File: src/rtl/mem_arbiter_if.sv
// rtl/mem_arbiter_if.sv - cache-side and memory-side signal bundle for mem_arbiter
interface mem_arbiter_if #(
  parameter int ADDR_W = 28,
  parameter int DATA_W = 128
);
  logic              i_read;
  logic [ADDR_W-1:0] i_address;
  logic [DATA_W-1:0] i_readdata;
  logic              i_busywait;

  logic              d_read;
  logic              d_write;
  logic [ADDR_W-1:0] d_address;
  logic [DATA_W-1:0] d_writedata;
  logic [DATA_W-1:0] d_readdata;
  logic              d_busywait;

  logic              mem_read;
  logic              mem_write;
  logic [ADDR_W-1:0] mem_address;
  logic [DATA_W-1:0] mem_writedata;
  logic [DATA_W-1:0] mem_readdata;
  logic              mem_busywait;

  logic              grant_d;
  logic              grant_i;

  // Arbiter view
  modport slave (
    input  i_read, i_address, d_read, d_write, d_address, d_writedata,
    input  mem_readdata, mem_busywait,
    output i_readdata, i_busywait, d_readdata, d_busywait,
    output mem_read, mem_write, mem_address, mem_writedata,
    output grant_d, grant_i
  );

  // Environment view (caches plus memory model)
  modport master (
    output i_read, i_address, d_read, d_write, d_address, d_writedata,
    output mem_readdata, mem_busywait,
    input  i_readdata, i_busywait, d_readdata, d_busywait,
    input  mem_read, mem_write, mem_address, mem_writedata,
    input  grant_d, grant_i
  );
endinterface

File: src/rtl/mem_arbiter.sv
// rtl/mem_arbiter.sv - round-robin arbiter sharing one memory port between icache and dcache
module mem_arbiter #(
  parameter int ADDR_W = 28,
  parameter int DATA_W = 128
) (
  input  logic          clk,
  input  logic          reset,
  mem_arbiter_if.slave  bus
);

  typedef enum logic [1:0] {
    IDLE    = 2'd0,
    SERVE_I = 2'd1,
    SERVE_D = 2'd2
  } state_t;

  localparam logic GRANT_I = 1'b0;
  localparam logic GRANT_D = 1'b1;

  state_t            state_q, state_d;
  logic              last_grant_q, last_grant_d;
  logic              mem_read_q, mem_read_d;
  logic              mem_write_q, mem_write_d;
  logic [ADDR_W-1:0] mem_address_q, mem_address_d;
  logic [DATA_W-1:0] mem_writedata_q, mem_writedata_d;

  logic req_i;
  logic req_d;
  logic completion;

  assign req_i      = bus.i_read;
  assign req_d      = bus.d_read | bus.d_write;
  // Memory busy is only meaningful while a transaction is outstanding
  assign completion = (state_q != IDLE) & ~bus.mem_busywait;

  // State register and registered memory strobes/address/data
  always_ff @(posedge clk) begin
    if (reset) begin
      state_q         <= IDLE;
      last_grant_q    <= GRANT_I;
      mem_read_q      <= 1'b0;
      mem_write_q     <= 1'b0;
      mem_address_q   <= '0;
      mem_writedata_q <= '0;
    end else begin
      state_q         <= state_d;
      last_grant_q    <= last_grant_d;
      mem_read_q      <= mem_read_d;
      mem_write_q     <= mem_write_d;
      mem_address_q   <= mem_address_d;
      mem_writedata_q <= mem_writedata_d;
    end
  end

  // Grant selection in IDLE, hold while serving, release on completion
  always_comb begin
    state_d         = state_q;
    last_grant_d    = last_grant_q;
    mem_read_d      = mem_read_q;
    mem_write_d     = mem_write_q;
    mem_address_d   = mem_address_q;
    mem_writedata_d = mem_writedata_q;

    case (state_q)
      IDLE: begin
        // On a tie the side that did not win last time gets the port
        if (req_d && (!req_i || last_grant_q == GRANT_I)) begin
          state_d         = SERVE_D;
          last_grant_d    = GRANT_D;
          mem_address_d   = bus.d_address;
          mem_writedata_d = bus.d_writedata;
          mem_write_d     = bus.d_write;
          mem_read_d      = bus.d_read & ~bus.d_write;
        end else if (req_i) begin
          state_d       = SERVE_I;
          last_grant_d  = GRANT_I;
          mem_address_d = bus.i_address;
          mem_write_d   = 1'b0;
          mem_read_d    = 1'b1;
        end
      end
      SERVE_I, SERVE_D: begin
        if (completion) begin
          state_d     = IDLE;
          mem_read_d  = 1'b0;
          mem_write_d = 1'b0;
        end
      end
      default: begin
        state_d     = IDLE;
        mem_read_d  = 1'b0;
        mem_write_d = 1'b0;
      end
    endcase
  end

  assign bus.i_busywait    = req_i & ~((state_q == SERVE_I) & completion);
  assign bus.d_busywait    = req_d & ~((state_q == SERVE_D) & completion);
  assign bus.i_readdata    = bus.mem_readdata;
  assign bus.d_readdata    = bus.mem_readdata;

  assign bus.mem_read      = mem_read_q;
  assign bus.mem_write     = mem_write_q;
  assign bus.mem_address   = mem_address_q;
  assign bus.mem_writedata = mem_writedata_q;

  assign bus.grant_d       = (state_q == SERVE_D);
  assign bus.grant_i       = (state_q == SERVE_I);

endmodule

File: src/flat_wrapper.sv
// flat-port wrapper written by rule: the top's interface ports become plain ports
module mem_arbiter_flat 
#(
  parameter int ADDR_W = 28,
  parameter int DATA_W = 128
)
  (clk, reset, bus_i_read, bus_i_address, bus_d_read, bus_d_write, bus_d_address, bus_d_writedata, bus_mem_readdata, bus_mem_busywait, bus_i_readdata, bus_i_busywait, bus_d_readdata, bus_d_busywait, bus_mem_read, bus_mem_write, bus_mem_address, bus_mem_writedata, bus_grant_d, bus_grant_i);
  mem_arbiter_if #(.ADDR_W(ADDR_W), .DATA_W(DATA_W)) bus_i ();
  input  logic clk;
  input  logic reset;
  input wire logic [$bits(bus_i.i_read)-1:0] bus_i_read;
  input wire logic [$bits(bus_i.i_address)-1:0] bus_i_address;
  input wire logic [$bits(bus_i.d_read)-1:0] bus_d_read;
  input wire logic [$bits(bus_i.d_write)-1:0] bus_d_write;
  input wire logic [$bits(bus_i.d_address)-1:0] bus_d_address;
  input wire logic [$bits(bus_i.d_writedata)-1:0] bus_d_writedata;
  input wire logic [$bits(bus_i.mem_readdata)-1:0] bus_mem_readdata;
  input wire logic [$bits(bus_i.mem_busywait)-1:0] bus_mem_busywait;
  output wire logic [$bits(bus_i.i_readdata)-1:0] bus_i_readdata;
  output wire logic [$bits(bus_i.i_busywait)-1:0] bus_i_busywait;
  output wire logic [$bits(bus_i.d_readdata)-1:0] bus_d_readdata;
  output wire logic [$bits(bus_i.d_busywait)-1:0] bus_d_busywait;
  output wire logic [$bits(bus_i.mem_read)-1:0] bus_mem_read;
  output wire logic [$bits(bus_i.mem_write)-1:0] bus_mem_write;
  output wire logic [$bits(bus_i.mem_address)-1:0] bus_mem_address;
  output wire logic [$bits(bus_i.mem_writedata)-1:0] bus_mem_writedata;
  output wire logic [$bits(bus_i.grant_d)-1:0] bus_grant_d;
  output wire logic [$bits(bus_i.grant_i)-1:0] bus_grant_i;
  assign bus_i.i_read = bus_i_read;
  assign bus_i.i_address = bus_i_address;
  assign bus_i.d_read = bus_d_read;
  assign bus_i.d_write = bus_d_write;
  assign bus_i.d_address = bus_d_address;
  assign bus_i.d_writedata = bus_d_writedata;
  assign bus_i.mem_readdata = bus_mem_readdata;
  assign bus_i.mem_busywait = bus_mem_busywait;
  assign bus_i_readdata = bus_i.i_readdata;
  assign bus_i_busywait = bus_i.i_busywait;
  assign bus_d_readdata = bus_i.d_readdata;
  assign bus_d_busywait = bus_i.d_busywait;
  assign bus_mem_read = bus_i.mem_read;
  assign bus_mem_write = bus_i.mem_write;
  assign bus_mem_address = bus_i.mem_address;
  assign bus_mem_writedata = bus_i.mem_writedata;
  assign bus_grant_d = bus_i.grant_d;
  assign bus_grant_i = bus_i.grant_i;
  mem_arbiter #(.ADDR_W(ADDR_W), .DATA_W(DATA_W)) u_core (.clk(clk), .reset(reset), .bus(bus_i));
endmodule
File: config.mk
export PLATFORM = ihp-sg13g2
export DESIGN_NAME = mem_arbiter_flat
export DESIGN_NICKNAME = d
export VERILOG_FILES = /design/src/rtl/mem_arbiter_if.sv /design/src/rtl/mem_arbiter.sv /design/src/flat_wrapper.sv
export SDC_FILE = /design/constraint.sdc
export NUM_CORES = 1
export LEC_CHECK = 0
export ABC_AREA = 1
export ABC_CLOCK_PERIOD_IN_PS = 1100
export BUFFER_PORTS_ARGS = -buffer_cell sg13g2_buf_4
export CAP_MARGIN = 20
export CORE_MARGIN = 30
export CORE_UTILIZATION = 43
export CTS_BUF_LIST = sg13g2_buf_8
export DETAILED_ROUTE_END_ITERATION = 10
export PLACE_DENSITY = 0.81
export SYNTH_ARGS = -nofsm -noshare
export SYNTH_HDL_FRONTEND = slang
export SYNTH_SLANG_ARGS = --single-unit
File: constraint.sdc
create_clock -name clk -period 1.1 [get_ports clk]
set_input_delay 0.055 -clock clk [delete_from_list [all_inputs] [get_ports clk]]
set_output_delay 0.055 -clock clk [all_outputs]
set_load 0.02 [all_outputs]
==> metrics.txt, run 1 <==
status=finished with violations; failing checks=max-fanout violations; DRC=0; total track usage=0.107; FILL cells=1714; CTS root buf=buf_8; total number of vias=8456; Worst R2R Path Depth=10; CP max FO=8; starting density of the core=0.439; kind of critical path=flop to flop; pins over their fanout limit=1; Final Cell Area=25800 sq um; GPL Wtd Cong=0.613; grt ovf=0; Max Clock Freq=973 MHz; critical path required time=1.28 ns; Clock Latency Late Sink=0.30 ns; Reg2Reg Setup Slack=0.07 ns; Yosys cell types=21; WP data arrival=1.21 ns; DP Wirelength=42900 um; diode count=0; dpl cells=1382; sequential share of power=0.473; post-synthesis sequential area ratio=0.458; sw frac=0.246; Final Hold Vio Count=0; Area after DPL=22000 sq um; PD cells=770 nW/um^2; Final Max Slew Viols=0; combinational power share=0.270; synth warn=1; P_leak=1.14 uW; period utilisation layout=0.934; Total Routed Length=57200 um; CP Capture Type=flop; reg-to-reg startpoint=u_core.state_q[0]; Int Pwr=15000 uW; Max-slew headroom=0.877; Setup crit start=u_core.state_q[0]; number of port buffers=351; area taken by flip-flops and latches=7890 sq um; Total Nets Final=1902; CTS sink cnt=161; Syn Inst Count=1072; Final ANT Viol Nets=0; Worst-Margin Slew=0.309 ns; Final Setup Violations=0; # rows=52; Tightest Hold Check Type=primary input to flop; Die H=260 um; commonest non-fill, non-tap cell in the layout=buf_4; RR Endpoint=u_core.bus.mem_address[20]; I/O pins=736; Core Area=39200 sq um; cts bufs inserted=49; Pre-antenna DRT Iters=5; vias in the first global route=9040; maximum VDD drop=14.8 mV; share of layout cells above drive strength 1=0.513; clk slew on worst S/H paths=0.03 ns; final worst slack=0.0725 ns; area delta synth->final=49.8%; RSZ-0062 raised after global routing=true; deepest clock path buffer count=3; first-pass GRT wire length=79800 um; width of the chip=260 um; clk_skew=0.00642 ns; Vias/cell=5.34; commonest non-fill, non-tap cells in the layout=buf_4 (368), nor2_2 (206), tiehi (161); DR iter-0 viols=533; fin crit period=1.03 ns; Seq cells post-synth=161; P_sw=4880 uW; Post-Syn Area=17200 sq um; area of the die=67700 sq um; footprint of the multi-input gates=6230 sq um; Worst setup SP type=flop; routed wire length per instance=36.1 um; initial antenna violation count=0; Clock Power Share=0.257; H-tree levels=5; Syn Area/Cell=16.1 sq um; total power=19900 uW; pre-CTS setup slack=-0.0773 ns; fin cells=1583; max cap viols=0; CTS tree=done; # Taps=0; CP Capture Point=u_core.bus.mem_address[20]; largest net degree at the start of global routing=17
cells in the mapped netlist:
library cell | number | area share
a21oi_1 | 6 | 0.0032
buf_8 | 20 | 0.027
buf_4 | 1 | 0.00084
o21ai_1 | 28 | 0.015
nand2_2 | 2 | 0.0013
nand2b_1 | 1 | 0.00053
dfrbpq_1 | 161 | 0.46
nor2_2 | 202 | 0.13
nand2_1 | 69 | 0.029
buf_1 | 272 | 0.11
inv_1 | 9 | 0.0028
inv_2 | 1 | 0.00042
buf_16 | 11 | 0.029
nand3_1 | 4 | 0.0021
nor3_2 | 120 | 0.11
nor2b_1 | 30 | 0.016
tiehi | 1 | 0.00042
nor2_1 | 114 | 0.048
nor3_1 | 8 | 0.0042
buf_2 | 11 | 0.0058
inv_8 | 1 | 0.0011
critical path, stage by stage, from the launching register on:
cell	delay [ns]
dfrbpq_2	0.20
nor2_2	0.06
buf_2	0.10
nand2_2	0.08
inv_4	0.05
buf_8	0.09
buf_8	0.07
buf_4	0.10
nand2_1	0.07
nor2_2	0.06
nor2_1	0.04
sequential cells by signal (all words and copies together), names as in the netlist:
name	cells
u_core.state_q	2
u_core.bus.mem_write	1
u_core.bus.mem_read	1
u_core.bus.mem_address	28
u_core.last_grant_q	1
u_core.bus.mem_writedata	128
power groups by stage:
| stage | clock network [uW] | registers (uW) | logic [uW] |
|---|---|---|---|
| detailed placement | 0 | 9440 | 4720 |
| global placement | 0 | 9420 | 4650 |
| finish | 5110 | 9410 | 5370 |
| CTS | 5170 | 9390 | 5120 |
| floorplan | 0 | 9830 | 2760 |
| global route | 5450 | 9470 | 5740 |
repair_timing:
item | 4_1_cts | 5_1_grt
gates resized for setup | 4 | 40
hold endpoints to repair | 144 | 1
setup buffers | 1 | 2
setup endpoints to repair | 113 | 106
pin swaps | 1 | 5
hold buffers | 148 | 1
worst min-delay path by stage:
stage                         from                         end  slack (ns)  cells after the start
2_1_floorplan     bus_mem_busywait           u_core.state_q[0]        0.17                      2
3_3_place_gp   bus_mem_readdata[5]           bus_d_readdata[5]        0.11                      0
3_5_place_dp   bus_mem_readdata[5]           bus_d_readdata[5]        0.11                      0
4_1_cts          bus_i_address[22]  u_core.bus.mem_address[22]      0.0005                      5
5_1_grt          bus_d_address[16]  u_core.bus.mem_address[16]       0.003                      4
6_report          bus_d_address[5]   u_core.bus.mem_address[5]        0.02                      4
cell families (layout without fill, tap and decap cells):
group | Yosys count | after routing | synth area share
other | 1 | 161 | 0.000421
AND/OR/NAND/NOR | 550 | 550 | 0.342
AO/OA/AOI/OAI | 34 | 34 | 0.0179
buffers and inverters | 326 | 677 | 0.182
flip-flops | 161 | 161 | 0.458
per-layer routing:
| layer | track usage | vias up | wire (um) |
|---|---|---|---|
| Metal5 | 0 | - | 0 |
| Metal4 | 0.0154 | 0 | 2870 |
| Metal3 | 0.160 | 288 | 23800 |
| Metal2 | 0.266 | 4048 | 30500 |
| Metal1 | - | 4120 | - |
through the flow:
step / utilization / setup TNS [ns] / hold slack, ns
after floorplan: - / 0 / 0.169
after global placement: 0.559 / -0.625 / 0.110
after detailed placement: 0.560 / -2.80 / 0.110
after CTS: 0.651 / 0 / 0.000468
after global routing: 0.658 / -0.0195 / 0.00297
final: 0.658 / 0 / 0.0181
layout make-up:
type | instances | area share
clock buffer | 49 | 0.0448
clock inverter | 1 | 0.000211
inverter | 11 | 0.00365
multi-input combinational | 584 | 0.241
sequential | 161 | 0.306
tie | 161 | 0.0452
timing repair buffer | 616 | 0.359
Note: power is estimated with default switching activity, not from simulation.
==> run 2: changes to the inputs <==
- PLACE_DENSITY: 0.81 -> 0.78
- SETUP_SLACK_MARGIN: not set -> 0.05
==> run 2 against run 1 <==
  * The flow still finishes with violations (max-fanout violations)
  * Clock skew is essentially flat
  * Worst setup slack lost 0.015 ns
  * Clock power is essentially flat
  * Design area shrank 0.62%
  * Non-clock buffer count shrank 5
  * Final cell count shrank 0.32%
  * Sequential share of layout area grew 0.19 points
  * Worst hold slack gained 0.00072 ns
  * Sequential power is essentially flat
  * Wire length shrank 1.6%
==> metrics.txt, run 2 (synthesis results as in run 1) <==
status=finished with violations; failing checks=max-fanout violations; maximum VDD drop=15.1 mV; diode count=0; Tightest Hold Check Type=primary input to flop; max cap viols=0; Fin Hold WS=0.0188 ns; total number of vias=8353; width of the chip=260 um; cts bufs inserted=49; reg-to-reg startpoint=u_core.last_grant_q; I/O pins=736; Core Area=39200 sq um; GPL Wtd Cong=0.623; total negative setup slack=0 ns; Buf/Inv on CP=3; Total Nets Final=1897; P_sw=4860 uW; Pre-antenna DRT Iters=4; CP peak stage delay=0.20 ns; kind of critical path=flop to flop; Max-slew headroom=0.892; Area after DPL=21600 sq um; DR iter-0 viols=477; DRC=0; clk slew on worst S/H paths=0.03 ns; deepest clock path buffer count=3; Max Clock Freq=959 MHz; largest net degree at the start of global routing=17; CP max FO=8; CP Capture Type=flop; initial antenna violation count=0; commonest non-fill, non-tap cells in the layout=buf_4 (366), nor2_2 (213), tiehi (161); DP Wirelength=43200 um; dominant cell type by count on the critical path=buf_4; PD cells=771 nW/um^2; # rows=52; number of port buffers=351; Vias/cell=5.29; pins over their fanout limit=1; first-pass GRT wire length=78200 um; Clock Latency Late Sink=0.30 ns; clk_skew=0.00609 ns; Final Hold Vio Count=0; CTS tree=done; period utilisation layout=0.948; WP data arrival=1.22 ns; grt ovf=0; Worst setup SP type=flop; slowest stage cell, crit path=dfrbpq_1; # Taps=0; Worst-Margin Slew=0.271 ns; Final Max Slew Viols=0; max reg flops=128; CTS sink cnt=161; cells along the critical path=nand2_2, nand3_1, buf_8, buf_4, buf_4, nor2_2, nor3_2; CTS root buf=buf_8; Final Cell Area=25700 sq um; area delta synth->final=48.9%; fin crit period=1.04 ns; vias in the first global route=9017; share of layout cells above drive strength 1=0.512; starting density of the core=0.439; Total Routed Length=56300 um; routed wire length per instance=35.7 um; total track usage=0.105; H-tree levels=5; Crit path max-delay family=buffers and inverters; Final ANT Viol Nets=0; Clock Power Share=0.258; RSZ-0062 raised after global routing=true; combinational power share=0.266; P_leak=1.15 uW; Die H=260 um; sequential share of power=0.476; critical path required time=1.27 ns; Final Setup Violations=0; sw frac=0.246; Int Pwr=14900 uW; Setup crit start=u_core.last_grant_q; commonest non-fill, non-tap cell in the layout=buf_4; area of the die=67700 sq um; worst hold start=bus_d_address[20]
run 2: path summary, 6_finish.rpt:
| path | endpoint | slack [ns] | cells past startpoint |
|---|---|---|---|
| worst max-delay path | u_core.bus.mem_writedata[86] | 0.06 | 7 |
| worst min-delay path | u_core.bus.mem_address[20] | 0.02 | 4 |
| worst max register to register | u_core.bus.mem_writedata[86] | 0.06 | 7 |
| worst min register to register | u_core.bus.mem_writedata[41] | 0.31 | 2 |
run 2: power by group through the flow:
stage	combinational (uW)	sequential, uW	clock (uW)
floorplan	2760	9830	0
global placement	4490	9410	0
detailed placement	4560	9450	0
CTS	4980	9390	5180
global route	5610	9470	5430
finish	5260	9410	5100
run 2: layout make-up:
| type | instances | area, sq um |
|---|---|---|
| clock buffers | 49 | 1160 |
| clock inverters | 1 | 5.44 |
| fillers | 1725 | 13600 |
| inverters | 11 | 78.0 |
| multi-input cells | 584 | 6270 |
| flip-flops and latches | 161 | 7890 |
| tie cells | 161 | 1170 |
| repair buffers | 611 | 9100 |
run 2: metal layers:
metal   vias up  wire length, um  track usage
Metal1     4100                -            -
Metal5        -               74     0.000552
Metal2     3957            28000        0.244
Metal4        6             3100       0.0187
Metal3      290            25100        0.166
run 2: through the flow:
step,power [uW],worst slack (ns),utilization,cells
2_1_floorplan,12600,0.175,-,1232
3_3_place_gp,13900,0.0297,0.550,1366
3_5_place_dp,14000,-0.0428,0.550,1366
4_1_cts,19500,0.0487,0.645,1570
5_1_grt,20500,0.0106,0.654,1578
6_report,19800,0.0576,0.654,1578
run 2: worst reg2reg max path, stage delays in order, from the launching register on:
cell and delay [ns]:
dfrbpq_1 0.20, nand2_2 0.09, nand3_1 0.09, buf_8 0.10, buf_4 0.14, buf_4 0.15, nor2_2 0.06, nor3_2 0.08
run 2: what timing repair did:
action / CTS / global route
resized for setup: 11 / 46
setup buffers: 3 / 6
hold buffers: 151 / 2
hold endpoints to repair: 144 / 2
endpoints found under the setup margin: 123 / 146
pin swaps: 2 / 3
